File: config.mk
export PLATFORM = ihp-sg13g2
export DESIGN_NAME = spi_slave_if
export DESIGN_NICKNAME = d
export VERILOG_FILES = /design/src/rtl/spi_pkg.sv /design/src/rtl/spi_piso.sv /design/src/rtl/spi_slave_if.sv
export SDC_FILE = /design/constraint.sdc
export NUM_CORES = 1
export LEC_CHECK = 0
export BUFFER_PORTS_ARGS = -buffer_cell sg13g2_buf_2
export CORE_MARGIN = 17
export CORE_UTILIZATION = 59
export CTS_CLUSTER_DIAMETER = 40
export DETAILED_ROUTE_END_ITERATION = 7
export PLACE_DENSITY = 0.82
export SKIP_LAST_GASP = 1
export SYNTH_ARGS = -nofsm -noshare
export SYNTH_HDL_FRONTEND = slang
export SYNTH_SLANG_ARGS = --single-unit
File: constraint.sdc
create_clock -name clk -period 3.2 [get_ports clk]
set_clock_uncertainty 0.05 [all_clocks]
set_input_delay 0.64 -clock clk [delete_from_list [all_inputs] [get_ports clk]]
set_output_delay 0.64 -clock clk [all_outputs]
set_load 0.05 [all_outputs]
File: src/rtl/spi_pkg.sv
`default_nettype none
// ============================================================================
//  Module      : spi_pkg
//  Description : Shared types and constants for the SPI slave front end.
//  Revision    : 1.0 - initial release
// ============================================================================
package spi_pkg;

    localparam int FRAME_W = 10;
    localparam int DATA_W  = 8;

    localparam logic [1:0] OP_WR_ADDR = 2'b00;
    localparam logic [1:0] OP_WR_DATA = 2'b01;
    localparam logic [1:0] OP_RD_ADDR = 2'b10;
    localparam logic [1:0] OP_RD_DATA = 2'b11;

    typedef enum logic [2:0] {
        IDLE      = 3'd0,
        CHK_CMD   = 3'd1,
        WRITE     = 3'd2,
        READ_ADD  = 3'd3,
        READ_DATA = 3'd4
    } spi_state_t;

endpackage
`default_nettype wire

File: src/rtl/spi_piso.sv
`default_nettype none
// ============================================================================
//  Module      : spi_piso
//  Description : Load/shift-out register driving MISO, MSB first, idles at 0.
//  Revision    : 1.0 - initial release
// ============================================================================
module spi_piso #(
    parameter int W = 8
) (
    input  logic         clk,
    input  logic         rst,
    input  logic         clear,
    input  logic         load,
    input  logic [W-1:0] din,
    output logic         dout
);

    localparam int LW = $clog2(W);

    logic [W-1:0]  r_sreg;
    logic [LW-1:0] r_left;
    logic          r_out;

    // The MSB goes straight to the output on load so it appears the cycle after
    // the latch; r_left then counts the remaining bits still in r_sreg.
    always_ff @(posedge clk) begin
        if (rst || clear) begin
            r_sreg <= '0;
            r_left <= '0;
            r_out  <= 1'b0;
        end else if (load) begin
            r_sreg <= {din[W-2:0], 1'b0};
            r_left <= LW'(W - 1);
            r_out  <= din[W-1];
        end else if (r_left != '0) begin
            r_sreg <= {r_sreg[W-2:0], 1'b0};
            r_left <= r_left - 1'b1;
            r_out  <= r_sreg[W-1];
        end else begin
            r_out  <= 1'b0;
        end
    end

    assign dout = r_out;

endmodule
`default_nettype wire

File: src/rtl/spi_slave_if.sv
`default_nettype none
// ============================================================================
//  Module      : spi_slave_if
//  Description : SPI slave turning MOSI frames into RAM command words and
//                returning RAM read data on MISO.
//  Revision    : 1.0 - initial release
// ============================================================================
module spi_slave_if #(
    parameter int FRAME_W = spi_pkg::FRAME_W,
    parameter int DATA_W  = spi_pkg::DATA_W
) (
    input  logic               clk,
    input  logic               rst,
    input  logic               SS_n,
    input  logic               MOSI,
    output logic               MISO,
    output logic [FRAME_W-1:0] rx_data,
    output logic               rx_valid,
    input  logic [DATA_W-1:0]  tx_data,
    input  logic               tx_valid
);

    import spi_pkg::*;

    localparam int CW = $clog2(FRAME_W);
    localparam logic [CW-1:0] c_last_idx = CW'(FRAME_W - 2);

    spi_state_t         r_state;
    logic [CW-1:0]      r_cnt;
    logic [FRAME_W-2:0] r_shift;
    logic               r_done;
    logic               r_tx_taken;
    logic               r_rd_addr_seen;
    logic [FRAME_W-1:0] r_rx_data;
    logic               r_rx_valid;

    logic w_piso_load;
    logic w_piso_clear;

    // Read data is accepted once per frame, only after the read-data command went out.
    assign w_piso_load  = (r_state == READ_DATA) && r_done && !r_tx_taken && tx_valid && !SS_n;
    assign w_piso_clear = (r_state != READ_DATA) || SS_n;

    always_ff @(posedge clk) begin
        if (rst) begin
            r_state        <= IDLE;
            r_cnt          <= '0;
            r_shift        <= '0;
            r_done         <= 1'b0;
            r_tx_taken     <= 1'b0;
            r_rd_addr_seen <= 1'b0;
            r_rx_data      <= '0;
            r_rx_valid     <= 1'b0;
        end else begin
            r_rx_valid <= 1'b0;
            case (r_state)
                IDLE: begin
                    r_cnt      <= '0;
                    r_done     <= 1'b0;
                    r_tx_taken <= 1'b0;
                    if (!SS_n) begin
                        r_state <= CHK_CMD;
                    end
                end
                CHK_CMD: begin
                    if (SS_n) begin
                        r_state <= IDLE;
                    end else begin
                        r_shift <= {{(FRAME_W-2){1'b0}}, MOSI};
                        r_cnt   <= '0;
                        if (!MOSI) begin
                            r_state <= WRITE;
                        end else if (r_rd_addr_seen) begin
                            r_state <= READ_DATA;
                        end else begin
                            r_state <= READ_ADD;
                        end
                    end
                end
                WRITE, READ_ADD, READ_DATA: begin
                    if (SS_n) begin
                        r_state    <= IDLE;
                        r_cnt      <= '0;
                        r_done     <= 1'b0;
                        r_tx_taken <= 1'b0;
                    end else if (!r_done) begin
                        if (r_cnt == c_last_idx) begin
                            r_rx_data  <= {r_shift, MOSI};
                            r_rx_valid <= 1'b1;
                            r_done     <= 1'b1;
                            if (r_state == READ_ADD) begin
                                r_rd_addr_seen <= 1'b1;
                            end else if (r_state == READ_DATA) begin
                                r_rd_addr_seen <= 1'b0;
                            end
                        end else begin
                            r_shift <= {r_shift[FRAME_W-3:0], MOSI};
                            r_cnt   <= r_cnt + 1'b1;
                        end
                    end else if (w_piso_load) begin
                        r_tx_taken <= 1'b1;
                    end
                end
                default: begin
                    r_state <= IDLE;
                end
            endcase
        end
    end

    spi_piso #(
        .W (DATA_W)
    ) u_piso (
        .clk   (clk),
        .rst   (rst),
        .clear (w_piso_clear),
        .load  (w_piso_load),
        .din   (tx_data),
        .dout  (MISO)
    );

    assign rx_data  = r_rx_data;
    assign rx_valid = r_rx_valid;

endmodule
`default_nettype wire

File: ihp-sg13g2_excerpts/config.mk
# Excerpt of ihp-sg13g2/config.mk
# The design's config.mk overrides what is set with ?=.
export DONT_USE_CELLS += \
sg13g2_lgcp_1 \
sg13g2_sighold \
sg13g2_slgcp_1 \
sg13g2_dfrbp_2
export IO_PLACER_V ?= Metal2
export IO_PLACER_H ?= Metal3
export MIN_ROUTING_LAYER    ?= Metal2
export MAX_ROUTING_LAYER    ?= Metal5
File: ihp-sg13g2_excerpts/tech.lef
# Excerpt of ihp-sg13g2/lef/sg13g2_tech.lef
LAYER Metal2
  TYPE ROUTING ;
  DIRECTION VERTICAL ;
  PITCH 0.48 ;
  WIDTH 0.20 ;
END Metal2
LAYER Metal3
  TYPE ROUTING ;
  DIRECTION HORIZONTAL ;
  PITCH 0.42 ;
  WIDTH 0.20 ;
END Metal3
LAYER Metal4
  TYPE ROUTING ;
  DIRECTION VERTICAL ;
  PITCH 0.48 ;
  WIDTH 0.20 ;
END Metal4
LAYER Metal5
  TYPE ROUTING ;
  DIRECTION HORIZONTAL ;
  PITCH 0.42 ;
  WIDTH 0.20 ;
END Metal5
# Excerpt of ihp-sg13g2/lef/sg13g2_stdcell.lef
SITE CoreSite
  CLASS CORE ;
  SIZE 0.48 BY 3.78 ;
END CoreSite
File: ihp-sg13g2_excerpts/setRC.tcl
# Excerpt of ihp-sg13g2/setRC.tcl
# Resistance in kohm and capacitance in pF, per um of wire. Final timing uses extracted values instead.
set_layer_rc -layer Metal2 -resistance 2.53519E-03 -capacitance 1.69121E-04
set_layer_rc -layer Metal3 -resistance 1.54329E-03 -capacitance 1.82832E-04
set_layer_rc -layer Metal4 -resistance 6.31424E-04 -capacitance 1.66454E-04
set_layer_rc -layer Metal5 -resistance 6.84051E-04 -capacitance 8.57431E-05
set_wire_rc -signal -resistance 2.07259E-03 -capacitance 1.73072E-04
set_wire_rc -clock -resistance 2.48603E-03 -capacitance 1.44812E-04
File: ihp-sg13g2_excerpts/cells.lib
/* Parts of the Liberty data used for synthesis and timing (excerpt, values as in the source).
   Cells: for some kinds of gate, the type with the most instances after synthesis of the first run.
   Some cells of the worst setup path after synthesis of the first run are included. Delay tables
   are given for some arcs of that path. Everything else is left out. */
/* ihp-sg13g2/lib/sg13g2_stdcell_typ_1p20V_25C.lib */
library (sg13g2_stdcell_typ_1p20V_25C) {
  delay_model : table_lookup;
  capacitive_load_unit (1,pf);
  leakage_power_unit : "1pW";
  time_unit : "1ns";
  voltage_unit : "1V";
  input_threshold_pct_fall : 50;
  input_threshold_pct_rise : 50;
  nom_temperature : 25;
  nom_voltage : 1.2;
  output_threshold_pct_fall : 50;
  output_threshold_pct_rise : 50;
  slew_lower_threshold_pct_fall : 20;
  slew_lower_threshold_pct_rise : 20;
  slew_upper_threshold_pct_fall : 80;
  slew_upper_threshold_pct_rise : 80;
  operating_conditions (sg13g2_stdcell_typ_1p20V_25C) {
    process : 1;
    temperature : 25;
    voltage : 1.2;
  }
  lu_table_template (TIMING_DELAY_7x7ds1) {
    variable_1 : input_net_transition;
    variable_2 : total_output_net_capacitance;
  }
  cell (sg13g2_buf_8) {
    area : 23.5872;
    pin (X) {
      direction : "output";
      function : "A";
      timing () {
        related_pin : "A";
        timing_sense : positive_unate;
        timing_type : combinational;
        cell_fall (TIMING_DELAY_7x7ds1) {
          index_1 ("0.0186, 0.0966, 0.174, 0.3294, 0.6408, 1.263, 2.5074");
          index_2 ("0.001, 0.1872, 0.312, 0.5184, 0.864, 1.44, 2.4");
          values ( \
            "0.0630408, 0.128584, 0.164302, 0.222447, 0.319423, 0.480942, 0.749679", \
            "0.100198, 0.166951, 0.202729, 0.260967, 0.357986, 0.519298, 0.787991", \
            "0.124937, 0.193854, 0.229647, 0.287936, 0.384826, 0.546217, 0.814808", \
            "0.160674, 0.234479, 0.270332, 0.328381, 0.425315, 0.58644, 0.855168", \
            "0.209615, 0.292884, 0.329405, 0.386781, 0.483137, 0.643491, 0.912004", \
            "0.270826, 0.368124, 0.405768, 0.465241, 0.5607, 0.720198, 0.98756", \
            "0.347584, 0.465706, 0.509064, 0.569767, 0.666411, 0.82741, 1.09411" \
          );
        }
      }
    }
    pin (A) {
      direction : "input";
      capacitance : 0.00856578;
    }
  }
  cell (sg13g2_dfrbpq_1) {
    area : 48.9888;
    cell_leakage_power : 510.516;
    pin (Q) {
      direction : "output";
      function : "IQ";
    }
    pin (CLK) {
      direction : "input";
      capacitance : 0.00276968;
    }
    pin (D) {
      direction : "input";
      capacitance : 0.00141962;
    }
    pin (RESET_B) {
      direction : "input";
      capacitance : 0.00508666;
    }
    ff (IQ,IQN) {
      clear : "RESET_B'";
      clocked_on : "CLK";
      next_state : "D";
    }
  }
  cell (sg13g2_nand2_1) {
    area : 7.2576;
    cell_leakage_power : 81.2456;
    pin (Y) {
      direction : "output";
      function : "!(A*B)";
    }
    pin (A) {
      direction : "input";
      capacitance : 0.00288593;
    }
    pin (B) {
      direction : "input";
      capacitance : 0.00297812;
    }
  }
  cell (sg13g2_nand2_2) {
    area : 10.8864;
    pin (Y) {
      direction : "output";
      function : "!(A*B)";
      timing () {
        related_pin : "B";
        timing_sense : negative_unate;
        timing_type : combinational;
        cell_fall (TIMING_DELAY_7x7ds1) {
          index_1 ("0.0186, 0.0966, 0.174, 0.3294, 0.6408, 1.263, 2.5074");
          index_2 ("0.001, 0.0468, 0.078, 0.1296, 0.216, 0.36, 0.6");
          values ( \
            "0.0335398, 0.133185, 0.199677, 0.309473, 0.493418, 0.799786, 1.31017", \
            "0.0573555, 0.170153, 0.237361, 0.347459, 0.53152, 0.838136, 1.34871", \
            "0.0707263, 0.201703, 0.271956, 0.383336, 0.567648, 0.874229, 1.38559", \
            "0.0874377, 0.253501, 0.332187, 0.450887, 0.638709, 0.946017, 1.45676", \
            "0.109149, 0.33448, 0.431088, 0.567201, 0.771483, 1.08904, 1.60204", \
            "0.141235, 0.454795, 0.580609, 0.752435, 0.993675, 1.34648, 1.8855", \
            "0.190172, 0.620193, 0.797667, 1.02807, 1.33693, 1.76615, 2.37824" \
          );
        }
      }
    }
    pin (A) {
      direction : "input";
      capacitance : 0.00559162;
    }
    pin (B) {
      direction : "input";
      capacitance : 0.00571313;
    }
  }
  cell (sg13g2_nor2b_1) {
    area : 9.072;
    cell_leakage_power : 130.258;
    pin (Y) {
      direction : "output";
      function : "!(A+!B_N)";
    }
    pin (A) {
      direction : "input";
      capacitance : 0.00292348;
    }
    pin (B_N) {
      direction : "input";
      capacitance : 0.00226593;
    }
  }
  cell (sg13g2_nor2b_2) {
    area : 12.7008;
    pin (Y) {
      direction : "output";
      function : "!(A+!B_N)";
      timing () {
        related_pin : "B_N";
        timing_sense : positive_unate;
        timing_type : combinational;
        cell_rise (TIMING_DELAY_7x7ds1) {
          index_1 ("0.0186, 0.0966, 0.174, 0.3294, 0.6408, 1.263, 2.5074");
          index_2 ("0.001, 0.0468, 0.078, 0.1296, 0.216, 0.36, 0.6");
          values ( \
            "0.0785573, 0.213982, 0.30378, 0.452294, 0.700361, 1.11411, 1.80351", \
            "0.116584, 0.252127, 0.34221, 0.490906, 0.739416, 1.15316, 1.84362", \
            "0.14183, 0.278166, 0.368214, 0.51686, 0.765546, 1.17908, 1.86885", \
            "0.178896, 0.316831, 0.406917, 0.555457, 0.803968, 1.21797, 1.90772", \
            "0.230183, 0.372619, 0.462722, 0.611102, 0.859727, 1.27363, 1.96328", \
            "0.299348, 0.451771, 0.541562, 0.690273, 0.938432, 1.35275, 2.04218", \
            "0.39223, 0.563752, 0.653312, 0.801278, 1.05065, 1.46385, 2.15312" \
          );
        }
      }
    }
    pin (A) {
      direction : "input";
      capacitance : 0.00567165;
    }
    pin (B_N) {
      direction : "input";
      capacitance : 0.00268047;
    }
  }
}
Word level (Yosys, flattened, before mapping)
Index checks and enable logic that the tools add are counted.
{"block": "classes", "add_sub_neg": 2, "eq_ne": 16, "n_mux": 32, "n_bitwise": 3, "reduce_logical": 23}
{"operator": "$mux 9", "count": 4}
{"operator": "$mux 3", "count": 7}
{"operator": "$pmux 9 s2", "count": 1}
{"operator": "$mux 4", "count": 4}
{"operator": "$mux 8", "count": 2}
{"operator": "$ne 2x2->1 const B", "count": 6}
{"operator": "$ne 3x3->1 const B", "count": 4}
{"operator": "$pmux 4 s3", "count": 1}
{"operator": "$mux 1", "count": 10}
{"operator": "$reduce_and 5->1", "count": 2}
{"operator": "$pmux 3 s3", "count": 1}
{"operator": "$reduce_and 4->1", "count": 2}
{"operator": "$reduce_bool 2->1", "count": 4}
{"operator": "$eq 3x2->1 const B", "count": 2}
{"operator": "$reduce_bool 3->1", "count": 2}
{"operator": "$add 4x1->4 const B", "count": 1}
{"operator": "$eq 4x4->1 const B", "count": 1}
{"operator": "$logic_and 1x1->1", "count": 4}
{"operator": "$pmux 1 s2", "count": 2}
{"operator": "$reduce_or 4->1", "count": 1}
{"operator": "$eq 3x1->1 const B", "count": 1}
{"operator": "$eq 3x3->1 const B", "count": 1}
{"operator": "$logic_not 3->1", "count": 1}
{"operator": "$ne 3x2->1 const B", "count": 1}
{"operator": "7 further kinds", "count": 11}
{"block": "word_totals", "regBits": 41, "inputBits": 13, "out_inout_bits": 12}

Depth between registers and ports, before layout
Gate-level depths: netlist of the first run.
{"block": "logic_depth", "ltp_word": 9, "depth_mapped": 8}

Modules after synthesis
Synthesis of the first run repeated with hierarchy kept, for this count alone.
{"block": "hier_totals", "hier_cells": 238, "hier_area_um2": 3911.7}
{"module": "spi_slave_if", "instances": 1, "cells_each": 180, "area_each_um2": 2946.5}
{"module": "spi_piso", "instances": 1, "cells_each": 58, "area_each_um2": 965.2}

Least setup slack after synthesis of the first run
OpenSTA, ideal clock, no wires.
{"block": "synth_timing", "path_kind": "input to register", "startpoint": "input SS_n", "endpoint": "register r_rx_data[1], in the netlist rx_data[1]", "setup_time_ns": 0.125, "t_arrival_ns": 1.329, "required_ns": 3.025, "slack_ns": 1.696, "stages": 7, "path_buffers": 2, "cell_sequence": "buf_8 or3_1 nor4_2 nor2b_2 buf_8 nand2_2 a21oi_2"}
{"block": "synth_between", "elab_chain_len": 2}
{"item": "from (decl)", "line_no": "spi_slave_if.sv:14", "source": "input logic SS_n,"}
{"item": "$not 1->1 (no source line)"}
{"item": "$reduce_and 4->1 (no source line)"}
{"item": "to (signal assigned)", "line_no": "spi_slave_if.sv:88", "source": "r_rx_data <= {r_shift, MOSI};"}
{"item": "to (decl)", "line_no": "spi_slave_if.sv:34", "source": "logic [FRAME_W-1:0] r_rx_data;"}
Every way passes these cells.
A chain may end at the register's enable or synchronous reset.

Final worst setup path of the first run
{"block": "layout_timing", "startpoint": "input SS_n", "endpoint": "register r_rx_data[9], in the netlist rx_data[9]"}
The elaborated chain is that of the path after synthesis.

Cells and area after synthesis of the first run, for the excerpt's cell types
{"cell_type": "dfrbpq_1", "count": 41, "area_um2": 2008.5}
{"cell_type": "nand2_1", "count": 21, "area_um2": 152.4}
{"cell_type": "nor2b_1", "count": 20, "area_um2": 181.4}
{"cell_type": "nand2_2", "count": 10, "area_um2": 108.9}
{"cell_type": "buf_8", "count": 4, "area_um2": 94.3}
{"cell_type": "nor2b_2", "count": 2, "area_um2": 25.4}
{"cell_type": "other types (26)", "count": 124, "area_um2": 1351.7}
{"cell_type": "total", "count": 222, "area_um2": 3922.7}

Cell delays on the worst setup path before layout of the first run
OpenSTA, ideal clock, no wires.
{"block": "synth_path_start", "path_kind": "input to register", "port_arrival_ns": 0.6400}
{"cell_type": "buf_8", "arc": "A -> X", "edge_in_out": "fall -> fall", "input_slew_ns": 0.0000, "load_cap_pF": 0.0287, "cell_delay_ns": 0.0639, "t_out_ns": 0.7039}
{"cell_type": "or3_1", "arc": "C -> X", "edge_in_out": "fall -> fall", "input_slew_ns": 0.0257, "load_cap_pF": 0.0054, "cell_delay_ns": 0.1298, "t_out_ns": 0.8336}
{"cell_type": "nor4_2", "arc": "D -> Y", "edge_in_out": "fall -> rise", "input_slew_ns": 0.0414, "load_cap_pF": 0.0120, "cell_delay_ns": 0.1358, "t_out_ns": 0.9695}
{"cell_type": "nor2b_2", "arc": "B_N -> Y", "edge_in_out": "rise -> rise", "input_slew_ns": 0.1621, "load_cap_pF": 0.0087, "cell_delay_ns": 0.1609, "t_out_ns": 1.1304}
{"cell_type": "buf_8", "arc": "A -> X", "edge_in_out": "rise -> rise", "input_slew_ns": 0.0568, "load_cap_pF": 0.0595, "cell_delay_ns": 0.0975, "t_out_ns": 1.2278}
{"cell_type": "nand2_2", "arc": "B -> Y", "edge_in_out": "rise -> fall", "input_slew_ns": 0.0441, "load_cap_pF": 0.0059, "cell_delay_ns": 0.0524, "t_out_ns": 1.2802}
{"cell_type": "a21oi_2", "arc": "A1 -> Y", "edge_in_out": "fall -> rise", "input_slew_ns": 0.0347, "load_cap_pF": 0.0014, "cell_delay_ns": 0.0490, "t_out_ns": 1.3292}
{"block": "synth_capture", "t_arrival_ns": 1.3292, "required_ns": 3.0252, "slack_ns": 1.6960}

==> results_tabular.tex, run 1 <==
\begin{tabular}{lr}
\hline
Metric & Value \\
\hline
\multicolumn{2}{l}{\textbf{Outcome}} \\
Result of the run & finished clean \\
\multicolumn{2}{l}{\textbf{Place}} \\
Area post-placement & approximately 4400 µm² \\
Placer Congestion & roughly 0.46 \\
Number of input and output port buffers inserted & 24 \\
Dpl hpwl & 4510 µm \\
\multicolumn{2}{l}{\textbf{Synth}} \\
Main area contributors after synthesis & sg13g2\_dfrbpq\_1 51\%, sg13g2\_mux2\_1 7.4\%, sg13g2\_nor2b\_1 4.6\%, sg13g2\_a21oi\_2 4.4\%, sg13g2\_nand2\_1 3.9\% \\
Library cell with the largest summed area after synthesis & sg13g2\_dfrbpq\_1 \\
Synth Cell Area & 3920 µm² \\
Count of cell types in the netlist & 32 \\
Synthesis-stage register bit count & 41 \\
Proportion of netlist area held by the largest area contributor & 51.2\% \\
Average instance area after synthesis & 17.7 µm² \\
Number of standard cells after synthesis & 222 \\
Warnings from Yosys & 1 \\
Portion of the post-synthesis area used by sequential elements & 51.2\% \\
\multicolumn{2}{l}{\textbf{STA}} \\
Max-Slew Margin vs Limit & 85.3\% \\
Final Max Slew Viols & 0 \\
RSZ-0062 raised after global routing & no \\
Setup violators final & 0 \\
Fmax & 615 MHz \\
Final cycle utilization of the critical path & 50.8\% \\
Number of max-fanout violations in the final report & 0 \\
Worst-case hold slack & 0.251 ns \\
Worst-margin pin slew & 0.369 ns \\
Final hold vios & 0 \\
Final TNS setup & 0 ns \\
Min cycle time layout & around 1.6 ns \\
\multicolumn{2}{l}{\textbf{Power}} \\
Pleak & 0.137 µW \\
Net switching power & $\sim$140 µW \\
Power density over cell area & approximately 210 nW/µm² \\
Maximum ir drop on the vdd rail & 1950 µV \\
Fraction of power consumed by combinational cells & 3.3\% \\
Sequential share of power & 72.8\% \\
Internal cell power & 815 µW \\
Switching share of power & 14.6\% \\
Clk pwr share & 23.9\% \\
\multicolumn{2}{l}{\textbf{Worst setup path}} \\
Worst setup path class & in2reg \\
Critical register-to-register path startpoint & r\_state[0] \\
Category of the worst setup path capture point & flop \\
Worst reg2reg path depth & 6 \\
Crit path required time & 3.24 ns \\
CP Launch Type & input pin \\
Signal arrival time at the worst endpoint & 1.67 ns \\
FF-to-FF End & r\_shift[2] \\
Worst setup slack for register-to-register paths & about 1.8 ns \\
Critical path fanouts, max & 8 \\
\multicolumn{2}{l}{\textbf{Cells and area}} \\
Count of antenna diodes in the layout & 0 \\
Number of nets in the final layout & just over 300 \\
Finished Core Util & 70.2\% \\
Ratio of cells with drive above 1 in the final layout & about a fifth \\
Layout overhead on the synthesized area & 15.3\% \\
Top library cells by usage in the layout, fill and taps aside & 41 x sg13g2\_dfrbpq\_1, 41 x sg13g2\_tiehi, 24 x sg13g2\_buf\_2 \\
Post-Layout Inst Area & roughly 4500 µm² \\
\multicolumn{2}{l}{\textbf{Clock network}} \\
Cts-stage hold buffer count & 0 \\
Clock tree sinks & 41 \\
Post CTS Setup Buffer Count & 0 \\
Number of clock buffers inserted by TritonCTS & 9 \\
Cell chosen for the clock root & sg13g2\_buf\_4 \\
CTS H-Tree Depth & 3 \\
Insertion delay to the later sink of the worst-skew pair & $\sim$0.22 ns \\
Number of instances resized during post-cts repair & 0 \\
Clock edge transition at the registers on the reported setup and hold paths & roughly 0.050 ns \\
TritonCTS clock tree & built \\
Deepest clock path buffer count & 2 \\
\multicolumn{2}{l}{\textbf{Floorplanning}} \\
Initial Util & roughly three fifths \\
Vertical die dimension & 116 µm \\
Number of placement rows & 21 \\
X dimension of the die & about 120 µm \\
Inserted tap cell count & 0 \\
Core Box Area & 6440 µm² \\
Area of the die & 13,300 µm² \\
Count of pins on the block boundary & 25 \\
\multicolumn{2}{l}{\textbf{Global routing}} \\
GRT Util Overall & under 10\% \\
Number of antenna violations at the first check in global routing & 0 \\
Number of global-route vias before repair & 1,736 \\
First-pass GRT wire length & 9910 µm \\
Global route overflow & 0 \\
Pin count of the biggest net entering global routing & 9 \\
\multicolumn{2}{l}{\textbf{Drt}} \\
Routed wirelength normalized by instance count & 19.2 µm \\
DRT antenna net count & 0 \\
Detailed-route via count & 1,609 \\
Average via count per standard cell & 5.31 \\
Number of detailed-route iterations in the first pass & 4 \\
Wire length after detailed routing & slightly below 6000 µm \\
Iteration-0 DRC count of the detailed router & 72 \\
Remaining DRCs & 0 \\
\multicolumn{2}{l}{\textbf{Hold path}} \\
Hold path startpoint & r\_shift[7] \\
Min-Delay Endpoint & rx\_data[8] \\
Path category of the worst min-delay check & reg2reg \\
Instance count along the most critical hold path & 2 \\
\multicolumn{2}{l}{\textbf{Run}} \\
MaxCap Viol Count & 0 \\
\hline
\end{tabular}
[final cells by class]
| class | count | area (µm²) |
|---|---|---|
| clock buffers | 9 | 131 |
| clock inverters | 7 | 38.1 |
| fillers | 320 | 1920 |
| inverters | 7 | 38.1 |
| multi-input cells | 161 | 1700 |
| flip-flops and latches | 41 | 2010 |
| tie cells | 41 | 298 |
| repair buffers | 37 | 312 |
[cell families (layout without fill, tap and decap cells)]
logic type	count (synthesis)	in the layout	share of synthesized area (%)
simple gates	108	108	24.8
other cells	1	41	0.185
compound gates	37	37	11.0
buf+inv	19	60	5.37
flops	41	41	51.2
mux	16	16	7.40
[per-stage QoR]
step                std cells  power [µW]  setup slack (ns)
floorplan                 262         727              1.70
detailed placement        287         735              1.36
CTS                       303         959              1.58
finish                    303         954              1.57
global placement          287         734              1.41
global route              303         984              1.51
[worst max-delay path, cell delays in order]
cell,delay [ns]
sg13g2_buf_2,0.07
sg13g2_or3_1,0.14
sg13g2_nor4_2,0.18
sg13g2_nor2b_2,0.20
sg13g2_buf_1,0.26
sg13g2_nand2_2,0.11
sg13g2_a21oi_2,0.07
[state kept, by name, indices dropped and copies added (netlist names)]
name and flops:
r_state 3, rx_valid 1, u_piso.r_left 3, r_cnt 4
u_piso.dout 1, r_shift 9, r_rd_addr_seen 1, r_tx_taken 1
r_done 1, rx_data 10, u_piso.r_sreg 7
[how the worst max path moves through the flow]
stage	startpoint	end	slack [ns]	depth (start not counted)
2_1_floorplan	SS_n	rx_data[1]	1.70	7
6_report	SS_n	rx_data[9]	1.57	7
5_1_grt	SS_n	rx_data[9]	1.51	7
3_5_place_dp	SS_n	rx_data[3]	1.36	7
4_1_cts	SS_n	rx_data[9]	1.58	7
3_3_place_gp	SS_n	rx_data[6]	1.41	7
[layer usage]
layer	GRT usage (%)	wire, µm	up-vias
Metal5	0	0	-
Metal4	0	105	0
Metal3	9.62	2470	23
Metal2	17.2	3240	688
Metal1	-	-	898
[Yosys cell counts, drive strengths merged]
library cell and number:
nand2b 3, and3 1, mux2 16, tiehi 1, o21ai 6, dfrbpq 41
inv 7, nand3 4, buf 12, a21oi 25, nor2b 22, or2 4
nand3b 1, nand2 31, and4 1, a21o 1, or3 1, a221oi 5
and2 4, nor3 12, nor2 21, nor4 1, nand4 2
[power groups by stage]
stage	clock [µW]	sequential [µW]	combinational [µW]
global placement	0	704	29.8
CTS	234	695	30.6
detailed placement	0	704	30.6
floorplan	0	704	23.0
finish	228	695	31.6
global route	254	694	35.2
(Power assumes the default switching activity.)
==> run 2, diff against run 1 <==
--- a/config.mk
+++ b/config.mk
@@ -7,10 +7,10 @@
 export LEC_CHECK = 0
 export BUFFER_PORTS_ARGS = -buffer_cell sg13g2_buf_2
 export CORE_MARGIN = 17
-export CORE_UTILIZATION = 59
+export CORE_UTILIZATION = 58
 export CTS_CLUSTER_DIAMETER = 40
 export DETAILED_ROUTE_END_ITERATION = 7
-export PLACE_DENSITY = 0.82
+export PLACE_DENSITY = 0.81
 export SKIP_LAST_GASP = 1
 export SYNTH_ARGS = -nofsm -noshare
 export SYNTH_HDL_FRONTEND = slang
==> constraint.sdc (replaced) <==
create_clock -name clk -period 1.5 [get_ports clk]
set_clock_uncertainty 0.05 [all_clocks]
set_input_delay 0.3 -clock clk [delete_from_list [all_inputs] [get_ports clk]]
set_output_delay 0.3 -clock clk [all_outputs]
set_load 0.05 [all_outputs]
==> run 2 against run 1 <==
Compared with the run above: worst setup slack got worse by 1.3 ns; register-to-register slack got worse by 1.5 ns; non-clock buffer count rose by 4; wire length is 0.10% higher; cell area grew 1.0%; clock power rose by 110%; power increased by 110%; via count grew 0.37%; highest routed layer unchanged; sequential power increased by 110%.
==> results_tabular.tex, run 2 (synthesized netlist as in run 1, its figures left out) <==
\begin{tabular}{lr}
\hline
Metric & Value \\
\hline
\multicolumn{2}{l}{\textbf{STA}} \\
Final TNS setup & 0 ns (unchanged) \\
RSZ-0062 raised after global routing & no \\
Final Max Slew Viols & 0 (unchanged) \\
Final hold vios & 0 (unchanged) \\
Final cycle utilization of the critical path & 82.5\% \\
Max-Slew Margin vs Limit & 87.5\% (+2.2 points) \\
Worst-case hold slack & 0.197 ns (-0.0548 ns) \\
Number of max-fanout violations in the final report & 0 (unchanged) \\
Min cycle time layout & 1.24 ns \\
Setup violators final & 0 (unchanged) \\
Fmax & 808 MHz \\
Worst-margin pin slew & 0.314 ns (-0.0550 ns) \\
\multicolumn{2}{l}{\textbf{Outcome}} \\
Result of the run & finished clean \\
\multicolumn{2}{l}{\textbf{Global routing}} \\
Number of antenna violations at the first check in global routing & 0 (unchanged) \\
Pin count of the biggest net entering global routing & 9 (unchanged) \\
Number of global-route vias before repair & 1,670 (-3.8\%) \\
First-pass GRT wire length & 9770 µm (-1.5\%) \\
GRT Util Overall & 6.30\% (-0.16 points) \\
Global route overflow & 0 (unchanged) \\
\multicolumn{2}{l}{\textbf{Clock network}} \\
Deepest clock path buffer count & 2 (unchanged) \\
TritonCTS clock tree & built \\
Cell chosen for the clock root & sg13g2\_buf\_4 \\
Clock edge transition at the registers on the reported setup and hold paths & 0.04 ns (about the same) \\
Clock tree sinks & 41 (unchanged) \\
Number of instances resized during post-cts repair & 0 (unchanged) \\
Post CTS Setup Buffer Count & 0 (unchanged) \\
Cts-stage hold buffer count & 0 (unchanged) \\
Insertion delay to the later sink of the worst-skew pair & 0.22 ns (about the same) \\
Number of clock buffers inserted by TritonCTS & 9 (unchanged) \\
CTS H-Tree Depth & 3 (unchanged) \\
\multicolumn{2}{l}{\textbf{Worst setup path}} \\
Signal arrival time at the worst endpoint & 1.30 ns (-0.37 ns) \\
Critical path's slowest cell & sg13g2\_dfrbpq\_1 \\
Worst path buffer plus inverter count & 1 (-1) \\
Crit path required time & 1.56 ns (-1.68 ns) \\
Critical register-to-register path startpoint & r\_state[0] \\
Highest cell delay on the worst timing path & 0.25 ns (about the same) \\
Category of the worst setup path capture point & flop \\
Critical path, cell by cell & nor2\_2 > and2\_1 > o21ai\_1 > a21oi\_1 > buf\_1 > mux2\_1 \\
Worst setup path class & reg2reg \\
CP Launch Type & flop \\
CP top delay family & simple AND/OR/NAND/NOR gates \\
Critical path fanouts, max & 8 (unchanged) \\
FF-to-FF End & r\_shift[6] \\
Worst setup slack for register-to-register paths & 0.26 ns (-1.50 ns) \\
Worst reg2reg path depth & 6 (unchanged) \\
\multicolumn{2}{l}{\textbf{Drt}} \\
Wire length after detailed routing & 5820 µm (+0.10\%) \\
Number of detailed-route iterations in the first pass & 4 (unchanged) \\
Remaining DRCs & 0 (unchanged) \\
Average via count per standard cell & 5.26 (-0.93\%) \\
Routed wirelength normalized by instance count & 18.9 µm (-1.2\%) \\
Detailed-route via count & 1,615 (+0.37\%) \\
Iteration-0 DRC count of the detailed router & 72 (unchanged) \\
DRT antenna net count & 0 (unchanged) \\
\multicolumn{2}{l}{\textbf{Cells and area}} \\
Number of nets in the final layout & 315 (+1.3\%) \\
Total of fill cells in the finished design & 317 (-0.94\%) \\
Flip-flop count of the largest register after layout & 10 (unchanged) \\
Top library cells by usage in the layout, fill and taps aside & 41 x sg13g2\_dfrbpq\_1, 41 x sg13g2\_tiehi, 25 x sg13g2\_buf\_2 \\
Ratio of cells with drive above 1 in the final layout & 20.5\% (+0.39 points) \\
Layout overhead on the synthesized area & 16.5\% \\
Count of antenna diodes in the layout & 0 (unchanged) \\
\multicolumn{2}{l}{\textbf{Floorplanning}} \\
Initial Util & 60.6\% (-0.36 points) \\
Number of placement rows & 21 (unchanged) \\
X dimension of the die & 116 µm (+0.61\%) \\
Area of the die & 13,500 µm² (+1.2\%) \\
Count of pins on the block boundary & 25 (unchanged) \\
Inserted tap cell count & 0 (unchanged) \\
Core Box Area & 6480 µm² (+0.59\%) \\
Vertical die dimension & 116 µm (+0.61\%) \\
\multicolumn{2}{l}{\textbf{Hold path}} \\
Hold path startpoint & tx\_data[7] \\
Path category of the worst min-delay check & in2reg \\
Instance count along the most critical hold path & 3 (+1) \\
Min-Delay Endpoint & u\_piso.dout \\
\multicolumn{2}{l}{\textbf{Place}} \\
Dpl hpwl & 4550 µm (+0.88\%) \\
Number of input and output port buffers inserted & 24 (unchanged) \\
Placer Congestion & 0.459 (-0.33\%) \\
\multicolumn{2}{l}{\textbf{Power}} \\
Pleak & 0.138 µW (+0.28\%) \\
Maximum ir drop on the vdd rail & 5860 µV (+200\%) \\
Power density over cell area & 445 nW/µm² (+110\%) \\
\multicolumn{2}{l}{\textbf{Run}} \\
MaxCap Viol Count & 0 (unchanged) \\
\hline
\end{tabular}
run 2: changes by cell type in the layout (fill, tap and decap cells not counted), sizes merged:
| cell | previous run | this run |
|---|---|---|
| buf | 46 | 50 |
run 2: worst max-delay path by stage:
stage,startpoint,end,slack (ns),cells after the start
after floorplan,SS_n,rx_data[1],0.34,7
after global placement,SS_n,r_cnt[0],0.16,5
after detailed placement,SS_n,r_cnt[0],0.15,5
final,r_state[0],r_shift[6],0.26,6
after global routing,r_cnt[1],rx_data[7],0.13,6
after CTS,r_cnt[1],rx_data[7],0.25,6
run 2: worst reg2reg max path, delay by kind of cell (launching register included):
kind / cells / stage delay, ns
DFF: 1 / 0.25
AOI/OAI and AO/OA: 2 / 0.18
and+or+nand+nor: 2 / 0.26
buffers and inverters: 1 / 0.19
muxes: 1 / 0.20
run 2: routing by layer:
metal,GRT usage (%),routed length [µm],vias to the layer above
Metal5,0,0,-
Metal4,0,72,0
Metal3,9.05,2410,23
Metal2,17.3,3330,688
Metal1,-,-,904
run 2: per-stage QoR:
step | util, % | cell area, µm² | worst slack (ns) | cells | power, µW
6_report | 70.5 | 4570 | 0.262 | 307 | 2040
5_1_grt | 70.5 | 4570 | 0.131 | 307 | 2100
4_1_cts | 70.5 | 4570 | 0.250 | 307 | 2050
3_5_place_dp | 67.9 | 4400 | 0.151 | 291 | 1570
3_3_place_gp | 67.9 | 4400 | 0.159 | 291 | 1570
2_1_floorplan | - | 4210 | 0.336 | 262 | 1550
run 2: power breakdown:
| part | switching (µW) | internal [µW] | total (µW) |
|---|---|---|---|
| registers | 3.90 | 1480 | 1480 |
| logic | 41.0 | 26.4 | 67.5 |
| clock network | 251 | 234 | 485 |
run 2: cell type report:
cell class / instances / area [µm²] / share of cell area (%)
sequential: 41 / 2010 / 44.0
multi-input combinational: 161 / 1700 / 37.1
timing repair buffer: 41 / 359 / 7.86
tie: 41 / 298 / 6.51
clock buffer: 9 / 131 / 2.86
clock inverter: 7 / 38.1 / 0.834
inverter: 7 / 38.1 / 0.834
